==> src/rtl/lfo_param_ctrl_pkg.sv <==
// Shared types and constants for the LFO parameter controller and LFOgen.
package lfo_pkg;

  typedef enum logic [1:0] {
    IDLE    = 2'd0,
    WAIT_ZC = 2'd1,
    RAMP    = 2'd2
  } lfo_state_t;

  localparam int SET_W    = 4;
  localparam int SAMPLE_W = 16;

  // Named frequency codes understood by LFOgen.
  localparam logic [SET_W-1:0] FREQ_1HZ = 4'b0011;
  localparam logic [SET_W-1:0] FREQ_4HZ = 4'b1101;

  // 6 MHz system clock / 48 kHz sample rate.
  localparam int CLK_DIV_DEF    = 125;
  // About 1 ms between scale steps.
  localparam int RAMP_TICKS_DEF = 48;
  // About 100 ms before a frequency change is forced.
  localparam int ZC_TIMEOUT_DEF = 4800;

endpackage

==> src/rtl/lfo_param_ctrl_if.sv <==
// Request channel from the control register bank: one {freq, scale} pair per transfer.
interface lfo_param_ctrl_if;

  logic                     cfg_valid;
  logic                     cfg_ready;
  logic [lfo_pkg::SET_W-1:0] cfg_freq;
  logic [lfo_pkg::SET_W-1:0] cfg_scale;

  // Register bank side.
  modport master (
    output cfg_valid,
    output cfg_freq,
    output cfg_scale,
    input  cfg_ready
  );

  // Controller side.
  modport slave (
    input  cfg_valid,
    input  cfg_freq,
    input  cfg_scale,
    output cfg_ready
  );

endinterface

==> src/rtl/lfo_param_ctrl_tick_gen.sv <==
// Sample-rate strobe generator: one-cycle pulse every CLK_DIV system clocks.
module tick_gen #(
  parameter int CLK_DIV = lfo_pkg::CLK_DIV_DEF
) (
  input  logic clk,
  input  logic reset,
  output logic tick
);

  localparam int CNT_W = (CLK_DIV > 1) ? $clog2(CLK_DIV) : 1;
  localparam logic [CNT_W-1:0] CNT_LAST = CNT_W'(CLK_DIV - 1);

  logic [CNT_W-1:0] r_cnt;

  // Free-running divider counting 0..CLK_DIV-1.
  // NOTE: sequential state is only ever updated with non-blocking assignments.
  always_ff @(posedge clk) begin
    if (!reset) begin
      r_cnt <= '0;
    end else if (r_cnt == CNT_LAST) begin
      r_cnt <= '0;
    end else begin
      r_cnt <= r_cnt + CNT_W'(1);
    end
  end

  assign tick = (r_cnt == CNT_LAST);

endmodule

==> src/rtl/lfo_param_ctrl.sv <==
// Click-free sequencing of freq/scale changes into LFOgen: frequency switches at a
// waveform zero crossing (or on timeout), scale ramps one code per RAMP_TICKS ticks.
module lfo_param_ctrl
  import lfo_pkg::*;
#(
  parameter int CLK_DIV    = CLK_DIV_DEF,
  parameter int RAMP_TICKS = RAMP_TICKS_DEF,
  parameter int ZC_TIMEOUT = ZC_TIMEOUT_DEF
) (
  input  logic                       clk,
  input  logic                       reset,
  lfo_param_ctrl_if.slave            cfg,
  input  logic signed [SAMPLE_W-1:0] wave_in,
  output logic                       tick48k,
  output logic [SET_W-1:0]           freqSetting,
  output logic [SET_W-1:0]           scaleFactor,
  output logic                       busy
);

  localparam int ZC_W   = (ZC_TIMEOUT > 1) ? $clog2(ZC_TIMEOUT) : 1;
  localparam int RAMP_W = (RAMP_TICKS > 1) ? $clog2(RAMP_TICKS) : 1;
  localparam logic [ZC_W-1:0]   ZC_LAST   = ZC_W'(ZC_TIMEOUT - 1);
  localparam logic [RAMP_W-1:0] RAMP_LAST = RAMP_W'(RAMP_TICKS - 1);

  lfo_state_t        r_state,     w_state_nxt;
  logic [SET_W-1:0]  r_freq,      w_freq_nxt;
  logic [SET_W-1:0]  r_scale,     w_scale_nxt;
  logic [SET_W-1:0]  r_tgt_freq,  w_tgt_freq_nxt;
  logic [SET_W-1:0]  r_tgt_scale, w_tgt_scale_nxt;
  logic              r_prev_sign, w_prev_sign_nxt;
  logic [ZC_W-1:0]   r_zc_cnt,    w_zc_cnt_nxt;
  logic [RAMP_W-1:0] r_ramp_cnt,  w_ramp_cnt_nxt;
  logic              w_tick;
  logic              w_crossing;

  tick_gen #(.CLK_DIV(CLK_DIV)) u_tick_gen (
    .clk   (clk),
    .reset (reset),
    .tick  (w_tick)
  );

  // Crossing compares against the sign seen on the previous tick, before it is refreshed.
  assign w_crossing = (wave_in == '0) || (wave_in[SAMPLE_W-1] != r_prev_sign);

  // State and datapath registers; reset clears every bit of in-flight update state.
  always_ff @(posedge clk) begin
    if (!reset) begin
      r_state     <= IDLE;
      r_freq      <= '0;
      r_scale     <= '0;
      r_tgt_freq  <= '0;
      r_tgt_scale <= '0;
      r_prev_sign <= 1'b0;
      r_zc_cnt    <= '0;
      r_ramp_cnt  <= '0;
    end else begin
      r_state     <= w_state_nxt;
      r_freq      <= w_freq_nxt;
      r_scale     <= w_scale_nxt;
      r_tgt_freq  <= w_tgt_freq_nxt;
      r_tgt_scale <= w_tgt_scale_nxt;
      r_prev_sign <= w_prev_sign_nxt;
      r_zc_cnt    <= w_zc_cnt_nxt;
      r_ramp_cnt  <= w_ramp_cnt_nxt;
    end
  end

  // Next-state and next-datapath logic; WAIT_ZC and RAMP only act on tick cycles.
  always_comb begin
    // NOTE: every output of this block is defaulted first so no latch can be inferred.
    w_state_nxt     = r_state;
    w_freq_nxt      = r_freq;
    w_scale_nxt     = r_scale;
    w_tgt_freq_nxt  = r_tgt_freq;
    w_tgt_scale_nxt = r_tgt_scale;
    w_prev_sign_nxt = r_prev_sign;
    w_zc_cnt_nxt    = r_zc_cnt;
    w_ramp_cnt_nxt  = r_ramp_cnt;

    if (w_tick) begin
      w_prev_sign_nxt = wave_in[SAMPLE_W-1];
    end

    case (r_state)
      IDLE: begin
        if (cfg.cfg_valid) begin
          w_tgt_freq_nxt  = cfg.cfg_freq;
          w_tgt_scale_nxt = cfg.cfg_scale;
          if (cfg.cfg_freq != r_freq) begin
            w_state_nxt  = WAIT_ZC;
            w_zc_cnt_nxt = '0;
          end else if (cfg.cfg_scale != r_scale) begin
            w_state_nxt    = RAMP;
            w_ramp_cnt_nxt = '0;
          end
        end
      end

      WAIT_ZC: begin
        if (w_tick) begin
          if (w_crossing || (r_zc_cnt == ZC_LAST)) begin
            w_freq_nxt     = r_tgt_freq;
            w_ramp_cnt_nxt = '0;
            w_state_nxt    = RAMP;
          end else begin
            w_zc_cnt_nxt = r_zc_cnt + ZC_W'(1);
          end
        end
      end

      RAMP: begin
        if (w_tick) begin
          if (r_scale == r_tgt_scale) begin
            w_state_nxt = IDLE;
          end else if (r_ramp_cnt == RAMP_LAST) begin
            // Single step toward the target; the equality test above prevents overshoot or wrap.
            w_scale_nxt    = (r_tgt_scale > r_scale) ? r_scale + SET_W'(1)
                                                     : r_scale - SET_W'(1);
            w_ramp_cnt_nxt = '0;
          end else begin
            w_ramp_cnt_nxt = r_ramp_cnt + RAMP_W'(1);
          end
        end
      end

      default: begin
        w_state_nxt = IDLE;
      end
    endcase
  end

  assign cfg.cfg_ready = (r_state == IDLE);
  assign busy          = (r_state != IDLE);
  assign tick48k       = w_tick;
  assign freqSetting   = r_freq;
  assign scaleFactor   = r_scale;

endmodule
==> src/flat_wrapper.sv <==
// flat-port wrapper written by rule: the top's interface ports become plain ports
module lfo_param_ctrl_flat import lfo_pkg::*;
#(
  parameter int CLK_DIV    = CLK_DIV_DEF,
  parameter int RAMP_TICKS = RAMP_TICKS_DEF,
  parameter int ZC_TIMEOUT = ZC_TIMEOUT_DEF
)
  (clk, reset, wave_in, tick48k, freqSetting, scaleFactor, busy, cfg_cfg_valid, cfg_cfg_freq, cfg_cfg_scale, cfg_cfg_ready);
  lfo_param_ctrl_if cfg_i ();
  input  logic clk;
  input  logic reset;
  input  logic signed [SAMPLE_W-1:0] wave_in;
  output logic tick48k;
  output logic [SET_W-1:0] freqSetting;
  output logic [SET_W-1:0] scaleFactor;
  output logic busy;
  input wire logic [$bits(cfg_i.cfg_valid)-1:0] cfg_cfg_valid;
  input wire logic [$bits(cfg_i.cfg_freq)-1:0] cfg_cfg_freq;
  input wire logic [$bits(cfg_i.cfg_scale)-1:0] cfg_cfg_scale;
  output wire logic [$bits(cfg_i.cfg_ready)-1:0] cfg_cfg_ready;
  assign cfg_i.cfg_valid = cfg_cfg_valid;
  assign cfg_i.cfg_freq = cfg_cfg_freq;
  assign cfg_i.cfg_scale = cfg_cfg_scale;
  assign cfg_cfg_ready = cfg_i.cfg_ready;
  lfo_param_ctrl #(.CLK_DIV(CLK_DIV), .RAMP_TICKS(RAMP_TICKS), .ZC_TIMEOUT(ZC_TIMEOUT)) u_core (.clk(clk), .reset(reset), .cfg(cfg_i), .wave_in(wave_in), .tick48k(tick48k), .freqSetting(freqSetting), .scaleFactor(scaleFactor), .busy(busy));
endmodule
==> config.mk <==
export PLATFORM = ihp-sg13g2
export DESIGN_NAME = lfo_param_ctrl_flat
export DESIGN_NICKNAME = d
export VERILOG_FILES = /design/src/rtl/lfo_param_ctrl_pkg.sv /design/src/rtl/lfo_param_ctrl_if.sv /design/src/rtl/lfo_param_ctrl_tick_gen.sv /design/src/rtl/lfo_param_ctrl.sv /design/src/flat_wrapper.sv
export SDC_FILE = /design/constraint.sdc
export NUM_CORES = 1
export LEC_CHECK = 0
export BUFFER_PORTS_ARGS = -buffer_cell sg13g2_buf_4
export CAP_MARGIN = 20
export CORE_ASPECT_RATIO = 0.5
export CORE_MARGIN = 20
export CORE_UTILIZATION = 55
export CTS_CLUSTER_SIZE = 4
export DETAILED_ROUTE_END_ITERATION = 10
export PLACE_DENSITY_LB_ADDON = 0.25
export SYNTH_ARGS = -nofsm -noshare
export SYNTH_HDL_FRONTEND = slang
export SYNTH_SLANG_ARGS = --single-unit
==> constraint.sdc <==
create_clock -name clk -period 2.1 [get_ports clk]
set_clock_uncertainty 0.1 [all_clocks]
set_input_delay 0.42 -clock clk [delete_from_list [all_inputs] [get_ports clk]]
set_output_delay 0.42 -clock clk [all_outputs]
set_load 0.02 [all_outputs]
==> ihp-sg13g2_excerpts/config.mk <==
# Excerpt of ihp-sg13g2/config.mk
# A value set with ?= is a default, which the design's own settings replace.
export DONT_USE_CELLS += \
sg13g2_lgcp_1 \
sg13g2_sighold \
sg13g2_slgcp_1 \
sg13g2_dfrbp_2
export IO_PLACER_V ?= Metal2
export IO_PLACER_H ?= Metal3
export CORE_MARGIN ?= 17.5
export PLACE_DENSITY ?= 0.65
export MIN_ROUTING_LAYER    ?= Metal2
export MAX_ROUTING_LAYER    ?= Metal5
==> ihp-sg13g2_excerpts/tech.lef <==
# Excerpt of ihp-sg13g2/lef/sg13g2_tech.lef
LAYER Metal1
  TYPE ROUTING ;
  DIRECTION HORIZONTAL ;
  PITCH 0.42 ;
  WIDTH 0.16 ;
END Metal1
LAYER Metal2
  TYPE ROUTING ;
  DIRECTION VERTICAL ;
  PITCH 0.48 ;
  WIDTH 0.20 ;
END Metal2
LAYER Metal3
  TYPE ROUTING ;
  DIRECTION HORIZONTAL ;
  PITCH 0.42 ;
  WIDTH 0.20 ;
END Metal3
LAYER Metal4
  TYPE ROUTING ;
  DIRECTION VERTICAL ;
  PITCH 0.48 ;
  WIDTH 0.20 ;
END Metal4
LAYER Metal5
  TYPE ROUTING ;
  DIRECTION HORIZONTAL ;
  PITCH 0.42 ;
  WIDTH 0.20 ;
END Metal5
# Excerpt of ihp-sg13g2/lef/sg13g2_stdcell.lef
SITE CoreSite
  CLASS CORE ;
  SIZE 0.48 BY 3.78 ;
END CoreSite
==> ihp-sg13g2_excerpts/setRC.tcl <==
# Excerpt of ihp-sg13g2/setRC.tcl
# Resistance in kohm and capacitance in pF, per um of wire. Final timing uses extracted values instead.
set_layer_rc -layer Metal2 -resistance 2.53519E-03 -capacitance 1.69121E-04
set_layer_rc -layer Metal3 -resistance 1.54329E-03 -capacitance 1.82832E-04
set_layer_rc -layer Metal4 -resistance 6.31424E-04 -capacitance 1.66454E-04
set_layer_rc -layer Metal5 -resistance 6.84051E-04 -capacitance 8.57431E-05
set_wire_rc -signal -resistance 2.07259E-03 -capacitance 1.73072E-04
set_wire_rc -clock -resistance 2.48603E-03 -capacitance 1.44812E-04
==> ihp-sg13g2_excerpts/cells.lib <==
/* Parts of the Liberty data used for synthesis and timing (excerpt, values as in the source).
   Cells: for some kinds of gate, the type with the most instances after synthesis of the first run.
   It also covers part of the worst setup path after layout of the first run. Some of that path's
   arcs have their delay table, in full. Other cells, attributes and tables are omitted. */
/* ihp-sg13g2/lib/sg13g2_stdcell_typ_1p20V_25C.lib */
library (sg13g2_stdcell_typ_1p20V_25C) {
  delay_model : table_lookup;
  capacitive_load_unit (1,pf);
  leakage_power_unit : "1pW";
  time_unit : "1ns";
  voltage_unit : "1V";
  nom_temperature : 25;
  nom_voltage : 1.2;
  operating_conditions (sg13g2_stdcell_typ_1p20V_25C) {
    process : 1;
    temperature : 25;
    voltage : 1.2;
  }
  lu_table_template (TIMING_DELAY_7x7ds1) {
    variable_1 : input_net_transition;
    variable_2 : total_output_net_capacitance;
  }
  cell (sg13g2_and2_1) {
    area : 9.072;
    cell_leakage_power : 137.61;
    pin (X) {
      direction : "output";
      function : "(A*B)";
    }
    pin (A) {
      direction : "input";
      capacitance : 0.00254256;
    }
    pin (B) {
      direction : "input";
      capacitance : 0.00253612;
    }
  }
  cell (sg13g2_buf_4) {
    area : 14.5152;
    pin (X) {
      direction : "output";
      function : "A";
      timing () {
        related_pin : "A";
        timing_sense : positive_unate;
        timing_type : combinational;
        cell_rise (TIMING_DELAY_7x7ds1) {
          index_1 ("0.0186, 0.0966, 0.174, 0.3294, 0.6408, 1.263, 2.5074");
          index_2 ("0.001, 0.0936, 0.156, 0.2592, 0.432, 0.72, 1.2");
          values ( \
            "0.0708627, 0.146472, 0.190494, 0.262318, 0.382614, 0.582578, 0.915767", \
            "0.112562, 0.189354, 0.233147, 0.305124, 0.425221, 0.625319, 0.958699", \
            "0.142069, 0.221334, 0.264958, 0.336668, 0.456993, 0.657009, 0.989728", \
            "0.186016, 0.270647, 0.313167, 0.384914, 0.504516, 0.704125, 1.03711", \
            "0.250398, 0.343617, 0.387176, 0.458528, 0.576566, 0.774763, 1.10751", \
            "0.343592, 0.452729, 0.497676, 0.567669, 0.685707, 0.882699, 1.21466", \
            "0.476174, 0.609273, 0.659483, 0.731131, 0.84833, 1.04444, 1.3752" \
          );
        }
      }
    }
    pin (A) {
      direction : "input";
      capacitance : 0.00370215;
    }
  }
  cell (sg13g2_dfrbpq_1) {
    area : 48.9888;
    cell_leakage_power : 510.516;
    pin (Q) {
      direction : "output";
      function : "IQ";
      timing () {
        related_pin : "CLK";
        timing_sense : non_unate;
        timing_type : rising_edge;
        cell_rise (TIMING_DELAY_7x7ds1) {
          index_1 ("0.0186, 0.0966, 0.174, 0.3294, 0.6408, 1.263, 2.5074");
          index_2 ("0.001, 0.0234, 0.039, 0.0648, 0.108, 0.18, 0.3");
          values ( \
            "0.156312, 0.221556, 0.264872, 0.336742, 0.456284, 0.655461, 0.98727", \
            "0.193883, 0.259702, 0.303134, 0.374646, 0.494267, 0.693571, 1.02603", \
            "0.219552, 0.28525, 0.328671, 0.400172, 0.519756, 0.718981, 1.05283", \
            "0.258003, 0.323679, 0.367198, 0.438686, 0.558207, 0.75734, 1.0894", \
            "0.313349, 0.378983, 0.422406, 0.494019, 0.613563, 0.812697, 1.14462", \
            "0.389671, 0.455303, 0.498808, 0.570266, 0.689911, 0.889149, 1.22102", \
            "0.492522, 0.55849, 0.601935, 0.673454, 0.793027, 0.992345, 1.32417" \
          );
        }
      }
    }
    pin (CLK) {
      direction : "input";
      capacitance : 0.00276968;
    }
    pin (D) {
      direction : "input";
      capacitance : 0.00141962;
    }
    pin (RESET_B) {
      direction : "input";
      capacitance : 0.00508666;
    }
    ff (IQ,IQN) {
      clear : "RESET_B'";
      clocked_on : "CLK";
      next_state : "D";
    }
  }
  cell (sg13g2_nand2_1) {
    area : 7.2576;
    cell_leakage_power : 81.2456;
    pin (Y) {
      direction : "output";
      function : "!(A*B)";
    }
    pin (A) {
      direction : "input";
      capacitance : 0.00288593;
    }
    pin (B) {
      direction : "input";
      capacitance : 0.00297812;
    }
  }
  cell (sg13g2_nand4_1) {
    area : 10.8864;
    pin (Y) {
      direction : "output";
      function : "!(A*B*C*D)";
      timing () {
        related_pin : "C";
        timing_sense : negative_unate;
        timing_type : combinational;
        cell_fall (TIMING_DELAY_7x7ds1) {
          index_1 ("0.0186, 0.0966, 0.174, 0.3294, 0.6408, 1.263, 2.5074");
          index_2 ("0.001, 0.0234, 0.039, 0.0648, 0.108, 0.18, 0.3");
          values ( \
            "0.0791897, 0.257114, 0.379621, 0.581898, 0.920276, 1.48483, 2.42468", \
            "0.10484, 0.287102, 0.410026, 0.612881, 0.951772, 1.51633, 2.45636", \
            "0.122763, 0.31317, 0.436788, 0.639716, 0.978718, 1.5433, 2.48382", \
            "0.149237, 0.359991, 0.487556, 0.692292, 1.03187, 1.59691, 2.53813", \
            "0.184844, 0.43981, 0.57861, 0.793643, 1.13878, 1.70466, 2.64554", \
            "0.231357, 0.56474, 0.728882, 0.968928, 1.3381, 1.91894, 2.86522", \
            "0.305536, 0.750595, 0.96008, 1.24848, 1.67121, 2.30329, 3.28792" \
          );
        }
      }
    }
    pin (A) {
      direction : "input";
      capacitance : 0.00287103;
    }
    pin (B) {
      direction : "input";
      capacitance : 0.00301034;
    }
    pin (C) {
      direction : "input";
      capacitance : 0.00302907;
    }
    pin (D) {
      direction : "input";
      capacitance : 0.00299934;
    }
  }
  cell (sg13g2_nor2_1) {
    area : 7.2576;
    cell_leakage_power : 82.9235;
    pin (Y) {
      direction : "output";
      function : "!(A+B)";
    }
    pin (A) {
      direction : "input";
      capacitance : 0.00304068;
    }
    pin (B) {
      direction : "input";
      capacitance : 0.00291906;
    }
  }
}
# After elaboration in Yosys (flattened, before gate mapping)
# Index checks and enable logic that the tools add are counted.
[totals]
output_inout_bits = 11
input_bits = 27
wordCells = 74
register_bits = 45
[classes]
n_reduce_logical = 14
n_mux = 23
n_eq_ne = 20
n_lt_le_gt_ge = 1
n_addsub = 5
bitwise_logic = 2
[ops]
columns = ["op", "count"]
rows = [
  ["13-bit 2-to-1 mux", 4],
  ["6-bit 2-to-1 mux", 8],
  ["13-bit case mux with 2 select lines", 1],
  ["6-bit case mux with 3 select lines", 1],
  ["16-bit logical NOT", 1],
  ["2-bit 2-to-1 mux", 7],
  ["13-bit by 1-bit adder with 13-bit output (second input constant)", 1],
  ["13-bit equality test (second input constant)", 1],
  ["2-bit inequality test (second input constant)", 6],
  ["2-bit by 1-bit inequality test with 1-bit output (second input constant)", 4],
  ["4-bit inequality test", 2],
  ["8-bit AND reduction", 1],
  ["7-bit by 1-bit adder with 7-bit output (second input constant)", 1],
  ["7-bit equality test (second input constant)", 1],
  ["6-bit by 1-bit adder with 6-bit output (second input constant)", 1],
  ["6-bit equality test (second input constant)", 1],
  ["2-bit case mux with 3 select lines", 1],
  ["6-bit AND reduction", 1],
  ["5-bit AND reduction", 1],
  ["4-bit by 1-bit adder with 4-bit output (second input constant)", 1],
  ["4-bit equality test", 1],
  ["4-bit > comparator", 1],
  ["4-bit 2-to-1 mux", 1],
  ["4-bit AND reduction", 1],
  ["other kinds (13)", 16],
]

# Logic depth before layout (Yosys ltp)
# Gate-level depths: netlist of the first run.
[logic_depth]
ltp_word = 6
depth_mapped = 9
ltp_nobuf = 6

# By module
# From an unflattened synthesis of the first run, not the netlist that was laid out.
[unflattened]
cells_unflattened = 318
area_unflattened_um2 = 4893.3
[by_module_without_submodules]
columns = ["module", "seq_area_each_um2", "area_per_inst_um2", "cells_per_inst", "instances"]
rows = [
  ["lfo_param_ctrl", 1861.6, 4180.3, 275, 1],
  ["tick_gen", 342.9, 713.1, 43, 1],
]

# Worst setup path after synthesis of the first run
# Ideal clock, no wire load.
[synth_path]
path_kind = "input -> register"
from = "input port wave_in[8]"
to = "register u_core.r_zc_cnt[12]"
slack_ns = 0.594
path_buffers = 2
setup_ns = 0.122
path_stages = 8
t_arrival_ns = 1.284
required_ns = 1.878
path_cell_list = "nor4_1 > and4_1 > a221oi_1 > buf_2 > a21o_1 > buf_2 > nand4_1 > mux2_1"
[synth_via]
elab_chain_cells = 5
[synth_rtl]
columns = ["item", "line_no", "source"]
rows = [
  ["from (decl)", "flat_wrapper.sv:12", "input logic signed [SAMPLE_W-1:0] wave_in;"],
  ["16-bit logical NOT", "lfo_param_ctrl.sv:43", "assign w_crossing = (wave_in == '0) || (wave_in[SAMPLE_W-1] != r_prev_sign);"],
  ["1-bit logical OR", "lfo_param_ctrl.sv:43", ""],
  ["1-bit logical OR", "lfo_param_ctrl.sv:101", "if (w_crossing || (r_zc_cnt == ZC_LAST)) begin"],
  ["2-bit inequality test (no source line)", "n/a", ""],
  ["5-bit AND reduction (no source line)", "n/a", ""],
  ["to (signal assigned)", "lfo_param_ctrl.sv:63", "r_zc_cnt <= w_zc_cnt_nxt;"],
  ["to (decl)", "lfo_param_ctrl.sv:31", "logic [ZC_W-1:0] r_zc_cnt, w_zc_cnt_nxt;"],
]
# Every way passes these cells.
# A chain may end at the register's enable or synchronous reset.

# Final worst setup path of the first run
[layout_path]
from = "register u_core.u_tick_gen.r_cnt[4]"
to = "output port tick48k"
[layout_via]
elab_chain_cells = 1
[layout_rtl]
columns = ["item", "line_no", "source"]
rows = [
  ["from (decl)", "lfo_param_ctrl_tick_gen.sv:13", "logic [CNT_W-1:0] r_cnt;"],
  ["from (signal assigned)", "lfo_param_ctrl_tick_gen.sv:23", "r_cnt <= r_cnt + CNT_W'(1);"],
  ["7-bit equality test", "lfo_param_ctrl_tick_gen.sv:27", "assign tick = (r_cnt == CNT_LAST);"],
  ["to (decl)", "flat_wrapper.sv:13", "output logic tick48k;"],
]
# Every way passes these cells.

# The excerpt's cells in the synthesized netlist of the first run
[synth_cells_by_type]
columns = ["cell_type", "count", "total_area_um2"]
rows = [
  ["dfrbpq_1", 45, 2204.5],
  ["nor2_1", 33, 239.5],
  ["and2_1", 21, 190.5],
  ["nand2_1", 21, 152.4],
  ["nand4_1", 8, 87.1],
  ["buf_4", 2, 29.0],
  ["other types (24)", 163, 1810.7],
  ["all cells", 293, 4713.7],
]

# Cell delays on the worst setup path of the routed design of the first run
# Extracted parasitics: loads include the wires, and delays are computed at the effective capacitance, not at the whole load.
[layout_launch]
path_kind = "register -> output"
launch_clock_arrival_ns = 0.2263
[layout_arcs]
columns = ["cell_type", "pins", "edges", "input_wire_delay_ns", "input_transition_ns", "fanout", "load_cap_pF", "arc_delay_ns", "out_arrival_ns"]
rows = [
  ["dfrbpq_1", "CLK -> Q", "rise -> rise", 0.0000, 0.0476, 4, 0.0198, 0.2251, 0.4514],
  ["nand4_1", "C -> Y", "rise -> fall", 0.0003, 0.0879, 3, 0.0125, 0.1951, 0.6468],
  ["or3_1", "B -> X", "fall -> fall", 0.0001, 0.1682, 3, 0.0134, 0.2179, 0.8648],
  ["buf_1", "A -> X", "fall -> fall", 0.0002, 0.0665, 8, 0.0442, 0.1751, 1.0402],
  ["inv_1", "A -> Y", "fall -> rise", 0.0004, 0.1414, 2, 0.0107, 0.0891, 1.1298],
  ["buf_4", "A -> X", "rise -> rise", 0.0001, 0.0716, 1, 0.0247, 0.1186, 1.2484],
]
[layout_capture]
t_arrival_ns = 1.2489
required_ns = 1.5800
slack_ns = 0.3311

==> results.tsv, run 1 <==
stage	metric	value	unit
run_status	status	finished, final reports clean	
worst_setup_path	max_stage_delay	230	ps
worst_setup_path	r2r_end	u_core.r_zc_cnt[11]	
yosys	yosysTopAreaCellShare	46.8	%
worst_setup_path	crit_path_end_kind	primary output	
sta	maxSlewHeadroom	85.3	%
global_route	grt_usage	6.52	%
final_layout	num-fill-cells	358	
worst_setup_path	reg2regPathDepth	7	
yosys	synthXorXnorAreaFrac	7.08	%
global_route	grt_pass1_wl	13600	um
final_layout	drive_gt1_share	12.2	%
worst_setup_path	path_class	register to primary output	
yosys	postSynthAreaPerCell	16.1	um2
worst_setup_path	critPathRequiredTime	1580	ps
placed_design	pre_cts_ws	314	ps
yosys	synth_area_leaders	dfrbpq_1, mux2_1, nor2_1	
final_layout	antenna_cells	0	
routing	vias_per_cell	5.72	
die	core.rowCount	16	
power	irDropWorstVdd	2.76	mV
worst_setup_path	r2r-start	u_core.r_zc_cnt[0]	
final_layout	nNetsFinal	411	
yosys	yosys.area.top_type	dfrbpq_1	
worst_setup_path	crit_family	simple AND/OR/NAND/NOR gates	
sta	timing.final.crit_share	84.2	%
clocking	cts_resized	0	
clocking	clkLatencyLatePin	230	ps
global_route	first_global_vias	2241	
yosys	synthFlopType	dfrbpq_1	
clocking	cts_max_level	3	
yosys	synth_simple_gate_area_share	26.6	%
sta	timing.hold.ws	228	ps
sta	hold_violations	0	
worst_hold_path	hp-class	register to register	
worst_hold_path	hold_depth	2	
placed_design	hpwl	6640	um
die	die_h	105	um
clocking	cts_buffers	9	
clocking	cts_max_path_buffers	2	
power	p_leak	170	nW
yosys	synth_compound_area_share	7.77	%
sta	fmax	565	MHz
routing	drtAntennaViolNets	0	
worst_setup_path	cp.arrival	1250	ps
worst_setup_path	reg2reg_setup_slack	390	ps
routing	drt_iter0_drc	98	
placed_design	dpl-instance-area	5540	um2
worst_setup_path	critPathLaunchType	register	
yosys	synth_mux_area_share	7.31	%
yosys	syn_area	4710	um2
clocking	cts.sinks	45	
global_route	gr-total-overflow	0	
power	power_density	299	nW/um2
sta	fin_crit	1770	ps
final_layout	area_growth	20.6	%
clocking	cts_hold_buffers	0	
sta	worst_slack	331	ps
worst_hold_path	hold_end	u_core.r_ramp_cnt[4]	
routing	vias	2203	
sta	worst_slew_pin_slew	367	ps
die	nWellTaps	0	
yosys	yosysMostFrequentCell	dfrbpq_1	
sta	drv_fanout	0	
worst_setup_path	worst-path-buf-inv	3	
worst_setup_path	crit_chain	nand4_1, or3_1, buf_1, inv_1, buf_4	
die	io_pins	38	
flow_run	maxCapViolCount	0	
worst_setup_path	critPathMaxFanout	8	
routing	drt-total-wl	8220	um
clocking	post-cts-setup-buffer-count	0	
yosys	yosys_warnings	1	
routing	drtPass1Iterations	4	
die	dieArea	18000	um2
sta	setup-tns-final	0	ps
clocking	clk_pin_slew	50	ps
yosys	synthCells	293	
clocking	tritoncts	built	
sta	setup_viol	0	
power	power	1.70	mW
final_layout	multi_input_area	2300	um2
sta	drv_slew	0	
die	die_x	171	um
global_route	grt_max_degree	9	
clocking	cts-root-buf	buf_4	
global_route	antenna_found_initial	0	
yosys	synth_seq_area_share	46.8	%
die	coreArea	7900	um2
yosys	ys_seq_elements	45	
worst_hold_path	hold_start	u_core.r_ramp_cnt[4]	
yosys	synth_cell_type_count	30	
routing	drc	0	
final_layout	seq_area	2200	um2
routing	wl_per_cell	21.3	um
worst_setup_path	cpMaxStageDelayCell	dfrbpq_1	
final_layout	stdcell_area	5690	um2
yosys	synth_comb_area_leader	simple AND/OR/NAND/NOR gates	
worst_setup_path	cp.depth	5	
placed_design	numPortBuffers	37	
yosys	synth_commonest_cells	dfrbpq_1, nor2_1, and2_1, nand2_1, inv_1	
sta	grt_setup_unrepaired	false	
placed_design	routabilityCongestion	0.515	
die	initial_core_util	59.7	%
-- power breakdown --
part / switching, mW / internal [mW]
Sequential: 0.0140 / 1.18
Clock: 0.186 / 0.162
Combinational: 0.0766 / 0.0776
-- cells by family after synthesis --
family,count (synthesis)
AOI/OAI and AO/OA,37
xor gates and xnor gates,23
buffers and inverters,30
DFF,45
muxes,19
other,1
and+or+nand+nor,138
-- cells in the final DEF, fill, tap and decap left out --
| master | count |
|---|---|
| a21o_1 | 3 |
| a21oi_1 | 14 |
| a221oi_1 | 3 |
| a22oi_1 | 2 |
| and2_1 | 21 |
| and3_1 | 2 |
| and4_1 | 2 |
| buf_1 | 9 |
| buf_4 | 46 |
| dfrbpq_1 | 45 |
| inv_1 | 23 |
| mux2_1 | 19 |
| nand2_1 | 21 |
| nand2b_1 | 5 |
| nand3_1 | 11 |
| nand3b_1 | 2 |
| nand4_1 | 8 |
| nor2_1 | 33 |
| nor2b_1 | 4 |
| nor3_1 | 7 |
| nor4_1 | 11 |
| nor4_2 | 1 |
| o21ai_1 | 15 |
| or2_1 | 4 |
| or3_1 | 4 |
| or4_1 | 2 |
| tiehi | 45 |
| xnor2_1 | 10 |
| xor2_1 | 13 |
-- sequential cells by signal, indices dropped and copies added (netlist names) --
signal and cells:
u_core.r_zc_cnt 13, u_core.r_tgt_scale 4, u_core.r_prev_sign 1, u_core.u_tick_gen.r_cnt 7, u_core.freqSetting 4, u_core.r_state 2
u_core.r_ramp_cnt 6, u_core.scaleFactor 4, u_core.r_tgt_freq 4
-- worst reg2reg max path, stage delays in order (launching register included) --
cell      delay [ps]
dfrbpq_1         230
and2_1           140
and4_1           280
a221oi_1         190
a21oi_1          290
buf_1            180
o21ai_1          100
a21oi_1           70
-- cell type report --
class,count,share of cell area [%]
clock buffers,9,2.30
repair buffers,46,10.6
inverters,20,1.91
tie cells,45,5.74
multi-input cells,217,40.4
flip-flops and latches,45,38.8
clock inverters,3,0.287
-- stage by stage --
step,std cells,util [%]
detailed placement,373,70.2
global route,385,72.0
global placement,373,70.2
CTS,385,72.0
floorplan,337,-
finish,385,72.0
-- worst max-delay path by stage --
stage	startpoint	endpoint	slack (ps)
after floorplan	wave_in[8]	u_core.r_zc_cnt[12]	590
after global placement	wave_in[8]	u_core.freqSetting[2]	370
after detailed placement	cfg_cfg_scale[3]	u_core.r_ramp_cnt[5]	310
after CTS	u_core.u_tick_gen.r_cnt[4]	tick48k	320
after global routing	u_core.u_tick_gen.r_cnt[4]	tick48k	180
final	u_core.u_tick_gen.r_cnt[4]	tick48k	330
-- metal layers --
| metal | global-route usage (%) | vias up | wire [um] |
|---|---|---|---|
| Metal5 | 0 | - | 18 |
| Metal4 | 0.157 | 7 | 271 |
| Metal3 | 10.3 | 66 | 3660 |
| Metal2 | 16.5 | 959 | 4270 |
| Metal1 | - | 1171 | - |
Power figures use the tool's default switching activity.
==> inputs of run 2 (changes only) <==
==> constraint.sdc (replaced) <==
create_clock -name clk -period 1.8 [get_ports clk]
set_clock_uncertainty 0.1 [all_clocks]
set_input_delay 0.36 -clock clk [delete_from_list [all_inputs] [get_ports clk]]
set_output_delay 0.36 -clock clk [all_outputs]
set_load 0.02 [all_outputs]
==> results.tsv, run 2 (same netlist as run 1, synthesis figures left out) <==
stage	metric	value	unit	change
die	core.rowCount	16		unchanged
clocking	cts_buffers	9		unchanged
worst_setup_path	critPathRequiredTime	1340	ps	-240 ps
placed_design	hpwl	6910	um	+4.1%
power	p_leak	163	nW	-3.8%
clocking	clk_pin_slew	50	ps	about the same
routing	drc	0		unchanged
worst_setup_path	critPathMaxFanout	8		unchanged
die	coreArea	7900	um2	unchanged
die	dieArea	18000	um2	unchanged
sta	drv_fanout	0		unchanged
sta	maxSlewHeadroom	86.7	%	+1.3 points
routing	drt_iter0_drc	137		+40%
final_layout	drive_gt1_share	12.3	%	+0.10 points
routing	vias_per_cell	5.68		-0.79%
global_route	antenna_found_initial	0		unchanged
sta	fin_crit	1690	ps	
worst_setup_path	critPathLaunchType	register		
worst_setup_path	cpMaxStageDelayCell	dfrbpq_1		
worst_hold_path	hold_depth	2		unchanged
sta	setup_viol	0		unchanged
worst_setup_path	worst-path-buf-inv	4		+1
routing	vias	2214		+0.50%
placed_design	pre_cts_ws	134	ps	-180 ps
sta	fmax	590	MHz	
clocking	cts_max_level	3		unchanged
power	irDropWorstVdd	8.73	mV	+220%
worst_setup_path	max_stage_delay	230	ps	about the same
sta	worst_slew_pin_slew	335	ps	-32.9 ps
sta	worst_slack	106	ps	-225 ps
sta	drv_slew	0		unchanged
power	power_density	348	nW/um2	+16%
worst_setup_path	crit_chain	nand4_1, buf_2, or3_1, buf_1, inv_1, buf_4		
clocking	cts_max_path_buffers	2		unchanged
placed_design	routabilityCongestion	0.509		-1.0%
worst_setup_path	crit_family	buffers and inverters		
final_layout	largest_reg_flops	13		unchanged
routing	drt-total-wl	8680	um	+5.6%
run_status	status	finished, final reports clean		
clocking	cts.sinks	45		unchanged
final_layout	layout_commonest_cell	buf_4		
die	initial_core_util	59.7	%	unchanged
final_layout	final_cell_mix	buf_4, dfrbpq_1, tiehi, nor2_1, inv_1		
global_route	grt_max_degree	9		unchanged
sta	hold_violations	0		unchanged
final_layout	antenna_cells	0		unchanged
placed_design	numPortBuffers	37		unchanged
global_route	first_global_vias	2179		-2.8%
die	nWellTaps	0		unchanged
worst_hold_path	hp-class	primary input to register		
global_route	gr-total-overflow	0		unchanged
routing	drtPass1Iterations	4		unchanged
sta	timing.final.crit_share	94.1	%	
final_layout	area_growth	21.4	%	
die	die_x	171	um	unchanged
final_layout	regMostFlops	u_core.r_zc_cnt		
final_layout	stdcell_area	5720	um2	+0.67%
placed_design	dpl-instance-area	5570	um2	+0.52%
die	die_h	105	um	unchanged
worst_setup_path	path_class	register to primary output		
clocking	cts-root-buf	buf_4		
routing	drtAntennaViolNets	0		unchanged
worst_setup_path	reg2regPathDepth	7		unchanged
routing	wl_per_cell	22.2	um	+4.3%
global_route	grt_pass1_wl	14100	um	+3.3%
final_layout	nNetsFinal	416		+1.2%
clocking	cts_hold_buffers	0		unchanged
worst_setup_path	cp.depth	6		+1
global_route	grt_usage	6.78	%	+0.26 points
clocking	tritoncts	built		
sta	timing.hold.ws	211	ps	-17.0 ps
die	io_pins	38		unchanged
worst_setup_path	cp.arrival	1230	ps	-20 ps
worst_setup_path	crit_path_end_kind	primary output		
clocking	clkLatencyLatePin	220	ps	about the same
flow_run	maxCapViolCount	0		unchanged
final_layout	reg.largest.list	u_core.r_zc_cnt x13, u_core.u_tick_gen.r_cnt x7, u_core.r_ramp_cnt x6		
run 2: area by class of cell:
| type | instances | area [um2] |
|---|---|---|
| Clock buffer | 9 | 131 |
| Sequential cell | 45 | 2200 |
| Tie cell | 45 | 327 |
| Multi-Input combinational cell | 217 | 2300 |
| Fill cell | 375 | 2170 |
| Timing Repair Buffer | 51 | 640 |
| Clock inverter | 3 | 16.3 |
| Inverter | 20 | 109 |
run 2: worst register-to-register path: stages (launching register included):
cell	delay, ps
dfrbpq_1	230
nand4_1	110
buf_2	110
or3_1	180
or4_1	320
nor4_1	160
mux2_1	160
mux2_1	160
run 2: what timing repair did:
item | 4_1_cts | 5_1_grt
endpoints found under the hold margin | 0 | 0
endpoints found under the setup margin | 0 | 2
setup buffers | 0 | 1
resized for setup | 0 | 0
run 2: where the power goes:
part           total (mW)  internal [mW]  switching, mW
sequential           1.40           1.38         0.0162
combinational       0.186         0.0919         0.0939
clock               0.409          0.189          0.220
run 2: final timing paths:
kind / end / from / slack, ps
max reg2reg: u_core.scaleFactor[3] / u_core.u_tick_gen.r_cnt[4] / 150
min: u_core.r_state[1] / reset / 210
max: tick48k / u_core.u_tick_gen.r_cnt[4] / 110
min reg2reg: u_core.r_ramp_cnt[5] / u_core.r_ramp_cnt[5] / 230
run 2: per-stage QoR:
stage	TNS [ps]	utilization, %	instances	power (mW)
after floorplan	0	-	337	1.52
after global placement	0	70.5	377	1.59
after detailed placement	0	70.5	377	1.59
after CTS	0	72.4	389	2.00
after global routing	-4.32	72.5	390	2.05
final	0	72.5	390	1.99
run 2: per-layer routing:
metal | up-vias | track usage (%) | wire length [um]
Metal4 | 0 | 0.157 | 295
Metal2 | 969 | 18.2 | 4710
Metal3 | 61 | 9.90 | 3670
Metal5 | - | 0 | 0
Metal1 | 1184 | - | -
==> inputs of run 3 (changes only) <==
--- a/config.mk
+++ b/config.mk
@@ -9,7 +9,7 @@
 export CAP_MARGIN = 20
 export CORE_ASPECT_RATIO = 0.5
 export CORE_MARGIN = 20
-export CORE_UTILIZATION = 55
+export CORE_UTILIZATION = 52
 export CTS_CLUSTER_SIZE = 4
 export DETAILED_ROUTE_END_ITERATION = 10
 export PLACE_DENSITY_LB_ADDON = 0.25
==> constraint.sdc (replaced) <==
create_clock -name clk -period 1.5 [get_ports clk]
set_clock_uncertainty 0.1 [all_clocks]
set_input_delay 0.3 -clock clk [delete_from_list [all_inputs] [get_ports clk]]
set_output_delay 0.3 -clock clk [all_outputs]
set_load 0.02 [all_outputs]
==> results.tsv, run 3 (same netlist as run 1, synthesis figures left out) <==
stage	metric	value	unit	change
worst_hold_path	hold_start	wave_in[15]		
power	p_leak	193	nW	+18%
worst_setup_path	worst-path-buf-inv	2		-2
worst_hold_path	hp-class	primary input to register		
sta	maxSlewHeadroom	87.2	%	+0.50 points
clocking	cts_buffers	9		unchanged
placed_design	hpwl	6830	um	-1.2%
flow_run	maxCapViolCount	0		unchanged
die	io_pins	38		unchanged
routing	drtAntennaViolNets	0		unchanged
worst_setup_path	r2r_end	u_core.scaleFactor[1]		
worst_setup_path	cp.arrival	1580	ps	+350 ps
sta	fmax	638	MHz	
clocking	clkLatencyLatePin	230	ps	about the same
final_layout	area_growth	30.3	%	
worst_setup_path	r2r-start	u_core.u_tick_gen.r_cnt[6]		
power	p_seq_share	69.2	%	-0.9 points
final_layout	drive_gt1_share	18.1	%	+5.8 points
run_status	violations	negative setup slack		
clocking	cts-root-buf	buf_4		
final_layout	num-fill-cells	395		+5.3%
die	core.rowCount	17		+1
global_route	first_global_vias	2296		+5.4%
final_layout	regMostFlops	u_core.r_zc_cnt		
routing	wl_per_cell	20.7	um	-6.8%
routing	drt_iter0_drc	151		+10%
routing	drtPass1Iterations	4		unchanged
sta	worst_slew_pin_slew	322	ps	-12.5 ps
global_route	grt_max_degree	9		unchanged
sta	setup-tns-final	-321	ps	-321 ps
final_layout	nNetsFinal	451		+8.4%
power	swShare	16.7	%	+0.11 points
worst_setup_path	path_class	register to register		
worst_setup_path	cpMaxStageDelayCell	or4_1		
worst_setup_path	crit_path_frequent_cell	mux2_1		
final_layout	final_cell_mix	buf_4, tiehi, dfrbpq_1, buf_1, nor2_1		
worst_setup_path	max_stage_delay	290	ps	+60 ps
routing	drt-total-wl	8810	um	+1.6%
sta	setup_viol	10		+10
die	initial_core_util	54.6	%	-5.1 points
final_layout	fin_cells	425		+9.0%
run_status	status	finished with violations		
global_route	antenna_found_initial	0		unchanged
worst_setup_path	crit_path_end_kind	register		
worst_hold_path	hold_depth	3		+1
worst_setup_path	critPathLaunchType	register		
sta	worst_slack	-68.1	ps	-174 ps
power	p_comb_share	10.5	%	+1.2 points
final_layout	reg.largest.list	u_core.r_zc_cnt x13, u_core.u_tick_gen.r_cnt x7, u_core.r_ramp_cnt x6		
die	die_h	107	um	+1.8%
die	die_x	175	um	+2.2%
sta	hold_violations	0		unchanged
clocking	clk_pin_slew	40	ps	about the same
sta	timing.final.crit_share	105	%	
sta	drv_fanout	0		unchanged
placed_design	numPortBuffers	37		unchanged
global_route	grt_usage	6.52	%	-0.26 points
final_layout	largest_reg_flops	13		unchanged
power	power_density	393	nW/um2	+13%
worst_setup_path	critPathMaxFanout	5		-3
power	clkPwrFrac	20.3	%	-0.3 points
worst_setup_path	crit_family	simple AND/OR/NAND/NOR gates		
sta	grt_setup_unrepaired	true		
placed_design	routabilityCongestion	0.560		+10%
global_route	grt_pass1_wl	14000	um	-0.16%
clocking	tritoncts	built		
clocking	cts.sinks	45		unchanged
clocking	cts_max_level	3		unchanged
sta	drv_slew	0		unchanged
routing	vias	2315		+4.6%
routing	vias_per_cell	5.45		-4.0%
power	p_sw	0.403	mW	+22%
sta	fin_crit	1570	ps	
worst_setup_path	crit_chain	nand4_1, buf_1, or3_1, or4_1, buf_2, nor2_2, mux2_1, mux2_1		
clocking	cts_hold_buffers	0		unchanged
global_route	gr-total-overflow	0		unchanged
die	nWellTaps	0		unchanged
worst_setup_path	critPathRequiredTime	1510	ps	+170 ps
routing	drc	0		unchanged
power	irDropWorstVdd	7.36	mV	-16%
worst_setup_path	reg2regPathDepth	8		+1
die	dieArea	18700	um2	+4.0%
die	coreArea	8640	um2	+9.4%
worst_hold_path	hold_end	u_core.r_prev_sign		
power	p_int	2.01	mW	+21%
placed_design	dp_cells	405		+7.4%
worst_setup_path	reg2reg_setup_slack	-70	ps	-220 ps
final_layout	antenna_cells	0		unchanged
clocking	cts_max_path_buffers	2		unchanged
[run 3: cell count changes in the layout (fill, tap and decap cells not counted), moves of 3 or more]
cell and change:
dfrbpq_1 -3, nor4_2 +5, nor2_1 -3, nor2_2 +3, buf_2 +11, dfrbpq_2 +3, buf_1 +22, buf_8 +3
nor4_1 -5
[run 3: layout make-up]
class / count / area (um2) / area share, %
Clock buffer: 9 / 131 / 2.13
Clock inverter: 3 / 16.3 / 0.266
Inverter: 20 / 122 / 1.98
Multi-Input combinational cell: 217 / 2380 / 38.8
Sequential cell: 45 / 2210 / 36.0
Tie cell: 45 / 327 / 5.32
Timing Repair Buffer: 86 / 956 / 15.6
[run 3: metrics by stage]
step	utilization [%]	total power, mW	setup WS [ps]	hold slack (ps)	cell area, um2
finish	71.1	2.41	-68.1	150	6140
CTS	69.7	2.42	-1.32	137	6020
detailed placement	67.1	1.93	-146	217	5790
floorplan	-	1.83	3.32	188	5030
global route	71.1	2.50	-175	140	6140
global placement	67.1	1.92	-91.1	203	5790
[run 3: worst max path at each step]
| stage | slack [ps] | to | from | cells past startpoint |
|---|---|---|---|---|
| after floorplan | 3 | u_core.scaleFactor[3] | u_core.u_tick_gen.r_cnt[4] | 8 |
| after global placement | -90 | u_core.r_ramp_cnt[2] | cfg_cfg_scale[3] | 9 |
| after detailed placement | -150 | u_core.r_zc_cnt[8] | wave_in[15] | 7 |
| after CTS | -1 | tick48k | u_core.u_tick_gen.r_cnt[3] | 6 |
| after global routing | -170 | u_core.scaleFactor[1] | u_core.u_tick_gen.r_cnt[6] | 8 |
| final | -70 | u_core.scaleFactor[1] | u_core.u_tick_gen.r_cnt[6] | 8 |
[run 3: layer usage]
layer   GRT usage, %  wire [um]  up-vias  share of wire, %
Metal3          9.79       3700       56                42
Metal2          17.5       4860     1001                55
Metal1             -          -     1256                 -
Metal5             0          6        -             0.068
Metal4             0        246        2               2.8
[run 3: power groups by stage]
stage	sequential (mW)	combinational, mW	clock [mW]
floorplan	1.69	0.140	0
global placement	1.69	0.233	0
detailed placement	1.69	0.240	0
CTS	1.67	0.243	0.508
global route	1.67	0.276	0.549
finish	1.67	0.254	0.489
[run 3: what timing repair did]
action	CTS	global route
setup buffers	2	7
setup endpoints to repair	13	28
pin swaps	4	13
gates resized for setup	12	20
[run 3: worst register-to-register path, stage delays in order, from the launching register on]
cell and delay [ps]:
dfrbpq_2 190, nand4_1 160, buf_1 110, or3_1 170, or4_1 290, buf_2 120
nor2_2 50, mux2_1 100, mux2_1 160
